**src/rtl/clock_alarm_pkg.sv**
```systemverilog
// -----------------------------------------------------------------------------
// clock_alarm_pkg
// Shared definitions for the alarm-clock front panel:
//   - repeat FSM state encoding for the MIN/HR auto-repeat buttons
//   - default timing constants derived from the 5 MHz system clock
//   - button index map used by button_conditioner
//   - cnt_width(): counter width helper that never returns zero
// -----------------------------------------------------------------------------
package clock_alarm_pkg;

    // System clock coming out of the PLL.
    localparam int unsigned CLK_FREQ_HZ         = 32'd5_000_000;

    // 10 ms debounce, 0.5 s before auto-repeat, 0.2 s between repeats.
    localparam int unsigned DEF_DEBOUNCE_CYCLES = CLK_FREQ_HZ / 32'd100;
    localparam int unsigned DEF_REPEAT_DELAY    = CLK_FREQ_HZ / 32'd2;
    localparam int unsigned DEF_REPEAT_RATE     = CLK_FREQ_HZ / 32'd5;

    // Button index map; MIN and HR must stay adjacent (repeat channels loop).
    localparam int unsigned NUM_BUTTONS   = 32'd5;
    localparam int unsigned BTN_SET_CLOCK = 32'd0;
    localparam int unsigned BTN_SET_ALARM = 32'd1;
    localparam int unsigned BTN_MIN       = 32'd2;
    localparam int unsigned BTN_HR        = 32'd3;
    localparam int unsigned BTN_ALARM_OFF = 32'd4;

    // Auto-repeat FSM states.
    typedef enum logic [1:0] {
        IDLE    = 2'b00,
        PRESSED = 2'b01,
        REPEAT  = 2'b10
    } rep_state_e;

    // Bits needed for a counter holding 0 .. n-1 (at least one bit).
    function automatic int unsigned cnt_width(input int unsigned n);
        return (n <= 32'd2) ? 32'd1 : 32'($clog2(n));
    endfunction

endpackage : clock_alarm_pkg

```
**src/rtl/debounce.sv**
```systemverilog
// -----------------------------------------------------------------------------
// debounce
// One-bit button conditioner: 2-flop synchronizer followed by a stability
// counter. The accepted level only changes after the synchronized input has
// differed from it for DEBOUNCE_CYCLES consecutive cycles.
//
// Ports
//   clk      in   system clock, rising edge
//   reset    in   asynchronous active-low reset
//   raw_in   in   raw button, asynchronous to clk
//   level_o  out  accepted (debounced) level, straight from a flop
// -----------------------------------------------------------------------------
module debounce
    import clock_alarm_pkg::*;
#(
    parameter int unsigned DEBOUNCE_CYCLES = DEF_DEBOUNCE_CYCLES
) (
    input  logic clk,
    input  logic reset,
    input  logic raw_in,
    output logic level_o
);

    localparam int unsigned         CNT_W    = cnt_width(DEBOUNCE_CYCLES);
    localparam logic [CNT_W-1:0]    CNT_LAST = CNT_W'(DEBOUNCE_CYCLES - 32'd1);

    logic [1:0]       sync_q,  sync_d;
    logic [CNT_W-1:0] cnt_q,   cnt_d;
    logic             level_q, level_d;

    // Next-state: synchronizer shift and stability counter.
    always_comb begin
        sync_d  = {sync_q[0], raw_in};
        cnt_d   = cnt_q;
        level_d = level_q;
        if (sync_q[1] == level_q) begin
            cnt_d = {CNT_W{1'b0}};
        end else if (cnt_q == CNT_LAST) begin
            // Input has differed long enough: accept it and restart.
            cnt_d   = {CNT_W{1'b0}};
            level_d = sync_q[1];
        end else begin
            cnt_d = cnt_q + CNT_W'(1);
        end
    end

    // State registers.
    always_ff @(posedge clk or negedge reset) begin
        if (!reset) begin
            sync_q  <= 2'b00;
            cnt_q   <= {CNT_W{1'b0}};
            level_q <= 1'b0;
        end else begin
            sync_q  <= sync_d;
            cnt_q   <= cnt_d;
            level_q <= level_d;
        end
    end

    assign level_o = level_q;

endmodule : debounce

```
**src/rtl/button_conditioner.sv**
```systemverilog
// -----------------------------------------------------------------------------
// button_conditioner
// Front-panel button conditioning for the alarm clock. Five raw push-buttons
// are each synchronized and debounced; the results drive:
//   Set_Clock, Set_Alarm  registered debounced levels
//   Alarm_Off             one-cycle pulse on each accepted press
//   MIN, HR               one-cycle increment pulses, only while Set_Clock or
//                         Set_Alarm is held; optional hold-to-repeat
//
// Configuration macro
//   BUTTON_AUTO_REPEAT_EN  defined: MIN/HR use the IDLE/PRESSED/REPEAT FSM
//                          (first pulse on press, another after REPEAT_DELAY,
//                          then every REPEAT_RATE cycles while held).
//                          undefined: one pulse per press, no repeat timers;
//                          REPEAT_DELAY/REPEAT_RATE have no effect.
//
// Ports
//   clk            in   5 MHz system clock, rising edge
//   reset          in   asynchronous active-low reset
//   *_raw          in   raw active-high buttons, asynchronous to clk
//   Set_Clock/Set_Alarm, MIN/HR, Alarm_Off  out  see above, all registered
// -----------------------------------------------------------------------------
module button_conditioner
    import clock_alarm_pkg::*;
#(
    parameter int unsigned DEBOUNCE_CYCLES = DEF_DEBOUNCE_CYCLES,
    parameter int unsigned REPEAT_DELAY    = DEF_REPEAT_DELAY,
    parameter int unsigned REPEAT_RATE     = DEF_REPEAT_RATE
) (
    input  logic clk,
    input  logic reset,
    input  logic Set_Clock_raw,
    input  logic Set_Alarm_raw,
    input  logic MIN_raw,
    input  logic HR_raw,
    input  logic Alarm_Off_raw,
    output logic Set_Clock,
    output logic Set_Alarm,
    output logic MIN,
    output logic HR,
    output logic Alarm_Off
);

    // Zero-length timings would make the counters meaningless.
    if (DEBOUNCE_CYCLES < 32'd1 || REPEAT_DELAY < 32'd1 || REPEAT_RATE < 32'd1) begin : g_bad_cfg
        $error("button_conditioner: timing parameters must be at least 1");
    end

    logic [NUM_BUTTONS-1:0] raw_s;
    logic [NUM_BUTTONS-1:0] acc_s;
    logic [1:0]             inc_pulse_s;
    logic                   setting_en_s;

    assign raw_s = {Alarm_Off_raw, HR_raw, MIN_raw, Set_Alarm_raw, Set_Clock_raw};

    for (genvar i = 0; i < NUM_BUTTONS; i++) begin : g_db
        debounce #(
            .DEBOUNCE_CYCLES (DEBOUNCE_CYCLES)
        ) u_debounce (
            .clk     (clk),
            .reset   (reset),
            .raw_in  (raw_s[i]),
            .level_o (acc_s[i])
        );
    end

    // Increment pulses are only meaningful while a time is being edited.
    assign setting_en_s = acc_s[BTN_SET_CLOCK] | acc_s[BTN_SET_ALARM];

    // Channel 0 is MIN, channel 1 is HR; each runs independently.
    for (genvar ch = 0; ch < 2; ch++) begin : g_inc
        localparam int unsigned BTN = BTN_MIN + ch;

        logic pulse_q, pulse_d;

`ifdef BUTTON_AUTO_REPEAT_EN
        localparam int unsigned      TMR_W =
            cnt_width((REPEAT_DELAY > REPEAT_RATE) ? REPEAT_DELAY : REPEAT_RATE);
        localparam logic [TMR_W-1:0] DELAY_LAST = TMR_W'(REPEAT_DELAY - 32'd1);
        localparam logic [TMR_W-1:0] RATE_LAST  = TMR_W'(REPEAT_RATE - 32'd1);

        rep_state_e       state_q, state_d;
        logic [TMR_W-1:0] timer_q, timer_d;
        logic             fire_s;

        // Next-state: repeat FSM; the FSM runs even when pulses are masked.
        always_comb begin
            state_d = state_q;
            timer_d = timer_q;
            fire_s  = 1'b0;
            case (state_q)
                IDLE: begin
                    timer_d = {TMR_W{1'b0}};
                    if (acc_s[BTN]) begin
                        state_d = PRESSED;
                        fire_s  = 1'b1;
                    end else begin
                        state_d = IDLE;
                    end
                end
                PRESSED: begin
                    if (!acc_s[BTN]) begin
                        state_d = IDLE;
                        timer_d = {TMR_W{1'b0}};
                    end else if (timer_q == DELAY_LAST) begin
                        state_d = REPEAT;
                        timer_d = {TMR_W{1'b0}};
                        fire_s  = 1'b1;
                    end else begin
                        timer_d = timer_q + TMR_W'(1);
                    end
                end
                REPEAT: begin
                    if (!acc_s[BTN]) begin
                        state_d = IDLE;
                        timer_d = {TMR_W{1'b0}};
                    end else if (timer_q == RATE_LAST) begin
                        timer_d = {TMR_W{1'b0}};
                        fire_s  = 1'b1;
                    end else begin
                        timer_d = timer_q + TMR_W'(1);
                    end
                end
                default: begin
                    state_d = IDLE;
                    timer_d = {TMR_W{1'b0}};
                end
            endcase
            pulse_d = fire_s & setting_en_s;
        end

        // State registers for the repeat FSM and its pulse output.
        always_ff @(posedge clk or negedge reset) begin
            if (!reset) begin
                state_q <= IDLE;
                timer_q <= {TMR_W{1'b0}};
                pulse_q <= 1'b0;
            end else begin
                state_q <= state_d;
                timer_q <= timer_d;
                pulse_q <= pulse_d;
            end
        end
`else
        logic held_q, held_d;

        // Next-state: single pulse on the first cycle of each accepted press.
        always_comb begin
            if (acc_s[BTN]) begin
                held_d  = 1'b1;
                pulse_d = ~held_q & setting_en_s;
            end else begin
                held_d  = 1'b0;
                pulse_d = 1'b0;
            end
        end

        // State registers for the press flag and its pulse output.
        always_ff @(posedge clk or negedge reset) begin
            if (!reset) begin
                held_q  <= 1'b0;
                pulse_q <= 1'b0;
            end else begin
                held_q  <= held_d;
                pulse_q <= pulse_d;
            end
        end
`endif

        assign inc_pulse_s[ch] = pulse_q;
    end

    logic set_clock_q,  set_clock_d;
    logic set_alarm_q,  set_alarm_d;
    logic alarm_prev_q, alarm_prev_d;
    logic alarm_off_q,  alarm_off_d;

    // Next-state: registered levels and Alarm_Off rising-edge pulse.
    always_comb begin
        set_clock_d  = acc_s[BTN_SET_CLOCK];
        set_alarm_d  = acc_s[BTN_SET_ALARM];
        alarm_prev_d = acc_s[BTN_ALARM_OFF];
        alarm_off_d  = acc_s[BTN_ALARM_OFF] & ~alarm_prev_q;
    end

    // Output registers.
    always_ff @(posedge clk or negedge reset) begin
        if (!reset) begin
            set_clock_q  <= 1'b0;
            set_alarm_q  <= 1'b0;
            alarm_prev_q <= 1'b0;
            alarm_off_q  <= 1'b0;
        end else begin
            set_clock_q  <= set_clock_d;
            set_alarm_q  <= set_alarm_d;
            alarm_prev_q <= alarm_prev_d;
            alarm_off_q  <= alarm_off_d;
        end
    end

    assign Set_Clock = set_clock_q;
    assign Set_Alarm = set_alarm_q;
    assign Alarm_Off = alarm_off_q;
    assign MIN       = inc_pulse_s[0];
    assign HR        = inc_pulse_s[1];

endmodule : button_conditioner

```
**config.mk**
```make
export PLATFORM = asap7
export DESIGN_NAME = button_conditioner
export DESIGN_NICKNAME = d
export VERILOG_FILES = /design/src/rtl/clock_alarm_pkg.sv /design/src/rtl/debounce.sv /design/src/rtl/button_conditioner.sv
export SDC_FILE = /design/constraint.sdc
export NUM_CORES = 1
export LEC_CHECK = 0
export BUFFER_PORTS_ARGS = -buffer_cell BUFx2_ASAP7_75t_R
export CAP_MARGIN = 20
export CORE_MARGIN = 1.2
export CORE_UTILIZATION = 28
export CORNER = TC
export CTS_CLUSTER_SIZE = 25
export DETAILED_ROUTE_END_ITERATION = 16
export GPL_TIMING_DRIVEN = 0
export HOLD_SLACK_MARGIN = 2.0
export PLACE_DENSITY_LB_ADDON = 0.12
export SYNTH_ARGS = -nofsm -noshare
export SYNTH_HDL_FRONTEND = slang
export SYNTH_SLANG_ARGS = --single-unit
```
**constraint.sdc**
```tcl
# times in ps, capacitances in fF
create_clock -name clk -period 495 [get_ports clk]
set_input_delay 99 -clock clk [delete_from_list [all_inputs] [get_ports clk]]
set_output_delay 99 -clock clk [all_outputs]
set_load 2 [all_outputs]
```
==> results.ini, run 1 <==
[timing]
skew_ps=4.31
timing.slew.headroom_pct=78.6
setup_viol=0
whs_ps=28.2
finalSetupTns_ps=0
finalMaxSlewViolations=0
hold_viol=0
min_period_ps=302
rsz0062_at_grt=no
period_share_pct=61.0
worst_pin_slew_ps=68.4
fmax_mhz=3310
setup_ws_ps=193

[final_layout]
diodes=0
nNetsFinal=567
fill_cells=1203
final_cell_count_no_fill=681
final_core_util_pct=33.0
layout_common_cells=103 x DFFASRHQNx1, 103 x TIEHIx1, 55 x AND3x1
drive_gt1_share_pct=19.3
syn_to_final_growth_pct=16.2

[logic_synthesis]
synth-seq-area-share_pct=55.6
synth.distinct_cells=23
syn_area_per_cell_sq_um=0.162
netlist_area_sq_um=70.2
ys_ff_latch=103
synth_top_cell_area_share_pct=55.6
async_flop_share_pct=100
yosys_most_used_dff=DFFASRHQNx1
ys_top_cells_by_area=DFFASRHQNx1 56%, AND3x1 6.9%, NAND2x1 6.1%, OR3x1 4.9%, OR4x1 4.2%
synth_warnings=1
netlist_instances=433
yosys.area.top_type=DFFASRHQNx1

[critical_path]
start_kind=flip-flop
worstPathRequired_ps=557
worstRegToRegCells=5
r2r_end=g_db[4].u_debounce.cnt_q[14]$_DFF_PN0_
reg2reg_from=g_db[4].u_debounce.cnt_q[0]$_DFF_PN0_
worstPathArrival_ps=364
worstPathMaxFanout=8
r2r_slack_ps=193
setup.worst_path.class=flip-flop to flip-flop
crit_path_end_kind=flip-flop

[placed_design]
post-place-cells=665
hpwl_um=829
globalplace.congestion=0.511
numPortBuffers=11
pre_cts_slack_ps=200

[floorplanning]
start_util_pct=28.4
die_w_um=18.2
io_pins=12
rows=58
die-height_um=18.2
dieArea_sq_um=333
core_region_area_sq_um=247

[clocking]
clock_latency_ps=67
max-clock-path-buffers=2
cts_made_buffers=9
cts-hold-fix-buffers=0
cts_sinks=103
cts.clk_slew.worst_paths_ps=29
cts_setup_buffers=0
cts_tree=built
htreeDepth=3
cts_root_buffer=BUFx4
cts_resized=0

[pwr]
p_per_area_mw_per_mm2=3890
p_leak_nw=51.1
irDropWorstVdd_mv=1.55

[run_status]
status=finished, final reports clean

[global_route]
first_global_vias=4088
grt_pass1_wl_mm=1.98
grt_use_total_pct=4.53
overflow=0
grt_max_degree=32

[routing]
drc=0
initialDrtViolationCount=97
firstDrtPassIters=3
routed_wl_mm=1.19
ant_nets=0
wl_per_cell_um=1.74
via_count=4402
detail_route.vias_per_cell=6.46

[hold_path]
hold_class=input pin to asynchronous set/reset pin

[flow_run]
cap_violations=0

## worst max-delay path, cell delays in order, from the launching register on
cell	delay (ps)
DFFASRHQNx1	83
OR5x1	55
BUFx6f	24
OR5x1	55
OA21x2	37
OA211x2	41
## metal layers
metal	part of all wire [%]	routed length (um)	vias to the layer above	global-route usage (%)
M1	-	-	1671	-
M2	42	497	2605	10.0
M3	52	623	109	9.48
M4	3.9	46	17	1.35
M5	1.7	20	0	1.23
M6	0	0	0	0
M7	0	0	-	0
## through the flow
stage                     total power [mW]  area (sq um)
after global placement               0.181          78.9
final                                0.317          81.6
after detailed placement             0.184          79.9
after CTS                            0.324          81.6
after floorplan                      0.174          74.7
after global routing                 0.332          81.6
## final cells by class
class | instances | area [sq um] | share of cell area (%)
multi-input combinational | 292 | 29.1 | 35.6
sequential | 103 | 39.0 | 47.8
timing repair buffer | 14 | 1.78 | 2.18
tie | 103 | 4.51 | 5.52
clock inverter | 2 | 0.160 | 0.197
inverter | 25 | 1.09 | 1.34
buffer | 12 | 0.962 | 1.18
tap | 116 | 3.38 | 4.15
clock buffer | 14 | 1.59 | 1.95
## Yosys cell counts, drive strengths merged, types with 5 or more instances
library cell,n
OAI21,23
AND3,55
OR5,14
OR4,29
BUF,12
OR3,39
NAND2,49
AOI21,6
DFFASRHQN,103
OA21,14
XOR2,13
OA211,7
NOR2,5
OR2,11
INV,25
AND2,18
## logic make-up after synthesis
kind of cell           after synthesis  synth area share, %
buffers and inverters               37                 2.93
AO/OA/AOI/OAI                       52                 8.26
other                                1               0.0623
AND/OR/NAND/NOR                    223                 29.3
flip-flops                         103                 55.6
XOR/XNOR                            17                 3.88
## worst max path at each step
stage | start | end | slack (ps) | depth (start not counted)
CTS | g_db[4].u_debounce.cnt_q[0]$_DFF_PN0_ | g_db[4].u_debounce.cnt_q[14]$_DFF_PN0_ | 194 | 5
floorplan | g_db[2].u_debounce.cnt_q[0]$_DFF_PN0_ | g_db[2].u_debounce.cnt_q[14]$_DFF_PN0_ | 215 | 5
finish | g_db[4].u_debounce.cnt_q[0]$_DFF_PN0_ | g_db[4].u_debounce.cnt_q[14]$_DFF_PN0_ | 193 | 5
global placement | g_db[4].u_debounce.cnt_q[0]$_DFF_PN0_ | g_db[4].u_debounce.cnt_q[14]$_DFF_PN0_ | 198 | 5
global route | g_db[4].u_debounce.cnt_q[0]$_DFF_PN0_ | g_db[4].u_debounce.cnt_q[14]$_DFF_PN0_ | 186 | 5
detailed placement | g_db[4].u_debounce.cnt_q[0]$_DFF_PN0_ | g_db[4].u_debounce.cnt_q[14]$_DFF_PN0_ | 200 | 5
## report_power, final
| group | switching [mW] | internal, mW | leakage, nW |
|---|---|---|---|
| Sequential | 0.00545 | 0.147 | 15.1 |
| Combinational | 0.0163 | 0.0104 | 33.9 |
| Clock | 0.0796 | 0.0589 | 2.11 |
## flip-flops by register name, indices dropped and copies added (netlist names)
register / count
Set_Alarm: 1
g_db.u_debounce.level_o: 5
Alarm_Off: 1
g_db.u_debounce.cnt_q: 80
MIN: 1
g_inc.held_q: 2
Set_Clock: 1
alarm_prev_q: 1
HR: 1
g_db.u_debounce.sync_q: 10
(Power assumes the default switching activity.)
==> run 2: changes to the inputs <==
==> constraint.sdc (replaced) <==
# times in ps, capacitances in fF
create_clock -name clk -period 280 [get_ports clk]
set_input_delay 56 -clock clk [delete_from_list [all_inputs] [get_ports clk]]
set_output_delay 56 -clock clk [all_outputs]
set_load 2 [all_outputs]
==> run 2 against run 1 <==
Net effect:
- sequential power grew 74%
- fmax grew 9.7%
- setup slack lost 190 ps
- register-to-register slack lost 190 ps
- critical endpoint is now g_db[3].u_debounce.cnt_q[11]$_DFF_PN0_
- largest power group unchanged
- highest routed layer unchanged
==> results.ini, run 2 (synthesis results as in run 1) <==
[run_status]
status=finished, final reports clean

[global_route]
first_global_vias=4246  ; +3.9%
grt_pass1_wl_mm=2.04  ; +3.3%
grt_use_total_pct=4.70  ; +0.17 points
overflow=0  ; unchanged
grt_max_degree=32  ; unchanged

[final_layout]
syn_to_final_growth_pct=20.8
final_core_util_pct=34.4  ; +1.3 points
drive_gt1_share_pct=24.3  ; +5.0 points
final_cell_count_no_fill=718  ; +5.4%
nNetsFinal=604  ; +6.5%
largest_reg_flops=80  ; unchanged
diodes=0  ; unchanged
fin_area_sq_um=84.8  ; +3.9%
fill_cells=1225  ; +1.8%
layout_common_cells=103 x DFFASRHQNx1, 103 x TIEHIx1, 55 x AND3x1
top_register=g_db.u_debounce.cnt_q

[placed_design]
hpwl_um=829  ; unchanged
globalplace.congestion=0.511  ; unchanged
post-place-cells=665  ; unchanged
pre_cts_slack_ps=-15.4  ; -215 ps
numPortBuffers=11  ; unchanged
place_area_sq_um=79.9  ; unchanged

[timing]
min_period_ps=275  ; -26.7 ps
worst_pin_slew_ps=66.1  ; -2.34 ps
fmax_mhz=3640  ; +9.7%
timing.slew.headroom_pct=79.3  ; +0.73 points
period_share_pct=98.2  ; +37 points
finalMaxSlewViolations=0  ; unchanged
finalSetupTns_ps=0  ; unchanged
setup_ws_ps=4.91  ; -188 ps
whs_ps=9.69  ; -18.5 ps
setup_viol=0  ; unchanged
skew_ps=4.51  ; +0.208 ps
rsz0062_at_grt=yes
hold_viol=0  ; unchanged

[routing]
wl_per_cell_um=1.73  ; -1.0%
firstDrtPassIters=3  ; unchanged
initialDrtViolationCount=100  ; +3.1%
drc=0  ; unchanged
ant_nets=0  ; unchanged
wl_m3_um=666  ; +6.9%
highest_layer=M5
wl_m4_um=45  ; -2.2%
routed_wl_mm=1.24  ; +4.4%
detail_route.vias_per_cell=6.32  ; -2.2%
via_count=4541  ; +3.2%
wl_m2_um=509  ; +2.4%

[pwr]
fin_total_pwr_uw=574  ; +81%
power.internal_uw=392  ; +81%
combPwrFrac_pct=11.4  ; +3.0 points
p_leak_nw=56.5  ; +11%
p_seq_share_pct=46.1  ; -1.9 points
irDropWorstVdd_mv=2.76  ; +77%
power.share.clock_pct=42.6  ; -1.0 points
p_switching_uw=182  ; +80%
p_per_area_mw_per_mm2=6770  ; +74%
swShare_pct=31.7  ; -0.21 points

[hold_path]
hold_class=input pin to asynchronous set/reset pin

[clocking]
htreeDepth=3  ; unchanged
cts_made_buffers=9  ; unchanged
cts_root_buffer=BUFx4
cts.clk_slew.worst_paths_ps=29  ; about the same
clock_latency_ps=66  ; about the same
max-clock-path-buffers=2  ; unchanged
cts_tree=built
cts_sinks=103  ; unchanged

[critical_path]
start_kind=flip-flop
worstPathRequired_ps=330  ; -227 ps
reg2reg_from=g_db[3].u_debounce.cnt_q[4]$_DFF_PN0_
crit_chain=OR5x1 -> BUFx6f -> OR4x1 -> XOR2x2 -> AND2x2
worstPathArrival_ps=325  ; -39 ps
setup.worst_path.class=flip-flop to flip-flop
worstPathMaxFanout=10  ; +2
crit_path_end_kind=flip-flop
r2r_end=g_db[3].u_debounce.cnt_q[11]$_DFF_PN0_
worstRegToRegCells=5  ; unchanged
max_stage_delay_ps=73  ; -10 ps
slowest_stage=DFFASRHQNx1
r2r_slack_ps=5  ; -188 ps

[floorplanning]
die-height_um=18.2  ; unchanged
start_util_pct=28.4  ; unchanged
io_pins=12  ; unchanged
dieArea_sq_um=333  ; unchanged
die_w_um=18.2  ; unchanged
rows=58  ; unchanged
core_region_area_sq_um=247  ; unchanged

[flow_run]
cap_violations=0  ; unchanged

==> run 2: layout make-up <==
cell class / instances / area, sq um / area share [%]
inverter: 25 / 1.09 / 1.29
timing repair buffer: 51 / 4.83 / 5.69
buffer: 12 / 1.14 / 1.34
clock inverter: 2 / 0.160 / 0.189
tie: 103 / 4.51 / 5.31
sequential: 103 / 39.0 / 46.0
multi-input combinational: 292 / 29.1 / 34.3
tap: 116 / 3.38 / 3.99
clock buffer: 14 / 1.59 / 1.87
==> run 2: how the worst max path moves through the flow <==
stage | startpoint | to | slack (ps) | cells after the start
floorplan | g_db[2].u_debounce.cnt_q[0]$_DFF_PN0_ | g_db[2].u_debounce.cnt_q[14]$_DFF_PN0_ | 0.5 | 5
global placement | g_db[4].u_debounce.cnt_q[0]$_DFF_PN0_ | g_db[4].u_debounce.cnt_q[14]$_DFF_PN0_ | -17 | 5
detailed placement | g_db[4].u_debounce.cnt_q[0]$_DFF_PN0_ | g_db[4].u_debounce.cnt_q[14]$_DFF_PN0_ | -15 | 5
CTS | g_db[4].u_debounce.cnt_q[6]$_DFF_PN0_ | g_db[4].u_debounce.cnt_q[14]$_DFF_PN0_ | -3 | 5
global route | g_db[4].u_debounce.cnt_q[3]$_DFF_PN0_ | g_db[4].u_debounce.cnt_q[14]$_DFF_PN0_ | -3 | 5
finish | g_db[3].u_debounce.cnt_q[4]$_DFF_PN0_ | g_db[3].u_debounce.cnt_q[11]$_DFF_PN0_ | 5 | 5
==> run 2: worst max-delay path: cells and delay by family (launching register included) <==
family        cells  cell delay [ps]
xor+xnor          1               39
buf+inv           1               25
flops             1               73
simple gates      3              122
==> run 2: per-layer routing <==
layer  global-route usage, %  vias up
M7                         0        -
M6                         0        0
M5                      1.23        0
M4                      1.34       19
M3                      10.1      116
M2                      10.1     2661
M1                         -     1745
==> run 2: power by group through the flow <==
| stage | Clock (mW) | Sequential [mW] | Combinational [mW] |
|---|---|---|---|
| 2_1_floorplan | 0 | 0.277 | 0.0305 |
| 3_3_place_gp | 0 | 0.278 | 0.0428 |
| 3_5_place_dp | 0 | 0.278 | 0.0475 |
| 4_1_cts | 0.256 | 0.265 | 0.0633 |
| 5_1_grt | 0.267 | 0.264 | 0.0695 |
| 6_report | 0.244 | 0.264 | 0.0651 |
==> run 2: repair_timing <==
item                                   in CTS  in global routing
endpoints found under the hold margin      22                  0
setup endpoints to repair                  15                 12
pin swaps                                   3                  3
hold buffers                               13                  0
setup buffers                              17                  7
gates resized for setup                     4                  2
==> run 3: changes to the inputs <==
--- a/config.mk
+++ b/config.mk
@@ -8,7 +8,7 @@
 export BUFFER_PORTS_ARGS = -buffer_cell BUFx2_ASAP7_75t_R
 export CAP_MARGIN = 20
 export CORE_MARGIN = 1.2
-export CORE_UTILIZATION = 28
+export CORE_UTILIZATION = 50
 export CORNER = TC
 export CTS_CLUSTER_SIZE = 25
 export DETAILED_ROUTE_END_ITERATION = 16
==> run 3 against run 2 <==
Net effect:
- clock skew is 1.0 ps higher
- count of clock-buffer cells in the layout is 2 lower
- global-route usage is 2.1 points higher
- sequential power hardly changed
- total power is 1.7% lower
- register-to-register slack worse by 4 ps
- die area is 39% lower
- highest routed layer unchanged
==> results.ini, run 3 (synthesis results as in run 1) <==
[final_layout]
largest_reg_flops=80  ; unchanged
final_core_util_pct=61.3  ; +27 points
top_register=g_db.u_debounce.cnt_q
syn_to_final_growth_pct=19.3
nNetsFinal=601  ; -0.50%
drive_gt1_share_pct=23.9  ; -0.38 points
layout_common_cells=103 x DFFASRHQNx1, 103 x TIEHIx1, 55 x AND3x1
diodes=0  ; unchanged
fill_cells=750  ; -39%

[critical_path]
worstRegToRegCells=6  ; +1
start_kind=flip-flop
r2r_slack_ps=1  ; -4 ps
r2r_end=g_db[1].u_debounce.cnt_q[14]$_DFF_PN0_
crit_chain=OR5x1 -> BUFx2 -> OR2x2 -> BUFx2 -> OAI21x1 -> OA211x2
crit_buf_inv=2  ; +1
reg2reg_from=g_db[1].u_debounce.cnt_q[2]$_DFF_PN0_
max_stage_delay_ps=78  ; +5 ps
worstPathRequired_ps=330  ; about the same
worstPathArrival_ps=329  ; +4 ps
worstPathMaxFanout=9  ; -1
setup.worst_path.class=flip-flop to flip-flop
crit_family=simple AND/OR/NAND/NOR gates
crit_path_end_kind=flip-flop
slowest_stage=DFFASRHQNx1
cp_common_cell=BUFx2

[timing]
finalMaxSlewViolations=0  ; unchanged
worst_pin_slew_ps=66.1  ; -0.0110 ps
hold_viol=0  ; unchanged
period_share_pct=99.6  ; +1.3 points
fmax_mhz=3590  ; -1.3%
skew_ps=5.53  ; +1.02 ps
setup_viol=0  ; unchanged
finalSetupTns_ps=0  ; unchanged
min_period_ps=279  ; +3.66 ps
timing.slew.headroom_pct=79.3  ; about the same

[floorplanning]
io_pins=12  ; unchanged
die-height_um=14.3  ; -22%
dieArea_sq_um=203  ; -39%
start_util_pct=51.4  ; +23 points
die_w_um=14.3  ; -22%
core_region_area_sq_um=137  ; -45%
rows=43  ; -26%

[routing]
routed_wl_mm=1.11  ; -10%
wl_m3_um=562  ; -16%
wl_m2_um=457  ; -10%
highest_layer=M5
ant_nets=0  ; unchanged
via_count=4495  ; -1.0%
initialDrtViolationCount=118  ; +18%
firstDrtPassIters=3  ; unchanged
detail_route.vias_per_cell=6.56  ; +3.8%
wl_m4_um=69  ; +53%
wl_per_cell_um=1.63  ; -5.8%
drc=0  ; unchanged

[hold_path]
min_to=g_db[0].u_debounce.sync_q[0]$_DFF_PN0_
hold_class=input pin to flip-flop
hold-path-cell-count=3
worstHoldStart=Set_Clock_raw

[clocking]
cts_tree=built
cts_root_buffer=BUFx4
cts_sinks=103  ; unchanged
clock_latency_ps=68  ; about the same
cts.clk_slew.worst_paths_ps=31  ; +2 ps
cts_made_buffers=9  ; unchanged
max-clock-path-buffers=2  ; unchanged
htreeDepth=3  ; unchanged

[global_route]
grt_pass1_wl_mm=1.87  ; -8.4%
overflow=0  ; unchanged
grt_max_degree=47  ; +47%
first_global_vias=4182  ; -1.5%
grt_use_total_pct=6.79  ; +2.1 points

[placed_design]
globalplace.congestion=0.550  ; +7.6%
numPortBuffers=11  ; unchanged
hpwl_um=745  ; -10%

[pwr]
irDropWorstVdd_mv=3.19  ; +16%
p_leak_nw=56.5  ; about the same
p_per_area_mw_per_mm2=6730  ; -0.46%

[flow_run]
cap_violations=0  ; unchanged

[run_status]
status=finished, final reports clean

## run 3: changes by cell type in the layout (fill, tap and decap cells not counted), sizes merged
cell	change
BUF	-5
INV	+2
## run 3: worst max path at each step
stage                     cells past startpoint  slack [ps]                                endpoint                                   from
after CTS                                     6         0.9  g_db[0].u_debounce.cnt_q[15]$_DFF_PN0_  g_db[0].u_debounce.cnt_q[0]$_DFF_PN0_
after global placement                        5         -11  g_db[2].u_debounce.cnt_q[14]$_DFF_PN0_  g_db[2].u_debounce.cnt_q[0]$_DFF_PN0_
final                                         6           1  g_db[1].u_debounce.cnt_q[14]$_DFF_PN0_  g_db[1].u_debounce.cnt_q[2]$_DFF_PN0_
after global routing                          5          -2  g_db[2].u_debounce.cnt_q[14]$_DFF_PN0_  g_db[2].u_debounce.cnt_q[0]$_DFF_PN0_
after floorplan                               5         0.5  g_db[2].u_debounce.cnt_q[14]$_DFF_PN0_  g_db[2].u_debounce.cnt_q[0]$_DFF_PN0_
after detailed placement                      5         -14  g_db[2].u_debounce.cnt_q[14]$_DFF_PN0_  g_db[2].u_debounce.cnt_q[0]$_DFF_PN0_
## run 3: what timing repair did
item | 4_1_cts | 5_1_grt
hold endpoints to repair | 19 | 0
pin swaps | 3 | 5
cloned | 0 | 0
hold buffers | 12 | 0
endpoints found under the setup margin | 12 | 8
resized for setup | 4 | 3
setup buffers | 14 | 9
## run 3: final cells by class
class | instances | area (sq um) | share of cell area (%)
Timing Repair Buffer | 48 | 4.58 | 5.47
Buffer | 12 | 1.24 | 1.48
Tie cell | 103 | 4.51 | 5.38
Inverter | 25 | 1.09 | 1.31
Tap cell | 86 | 2.51 | 2.99
Sequential cell | 103 | 39.0 | 46.6
Clock inverter | 4 | 0.335 | 0.400
Clock buffer | 12 | 1.37 | 1.64
Multi-Input combinational cell | 292 | 29.1 | 34.7
## run 3: metrics by stage
| step | total power, mW | cell area [sq um] | hold slack, ps | std cells | worst slack, ps |
|---|---|---|---|---|---|
| 2_1_floorplan | 0.307 | 74.7 | 34.8 | 535 | 0.450 |
| 3_3_place_gp | 0.319 | 78.0 | 47.2 | 632 | -11.4 |
| 3_5_place_dp | 0.324 | 78.9 | 47.7 | 634 | -13.9 |
| 4_1_cts | 0.569 | 82.8 | 15.8 | 676 | 0.894 |
| 5_1_grt | 0.588 | 83.8 | 12.4 | 685 | -1.91 |
| 6_report | 0.564 | 83.8 | 17.5 | 685 | 1.25 |
## run 3: worst reg2reg max path, stage delays in order, from the launching register on
cell and delay (ps):
DFFASRHQNx1 78, OR5x1 51, BUFx2 33, OR2x2 29, BUFx2 28, OAI21x1 16, OA211x2 27
## run 3: power breakdown
part           switching [mW]  internal, mW  total (mW)
clock                   0.141        0.0951       0.236
combinational          0.0351        0.0275      0.0627
sequential            0.00562         0.259       0.265
## run 3: metal layers
layer / track usage, % / vias to the layer above
M1: - / 1739
M5: 2.22 / 0
M7: 0 / -
M3: 13.2 / 161
M4: 1.69 / 20
M2: 16.2 / 2575
M6: 0 / 0
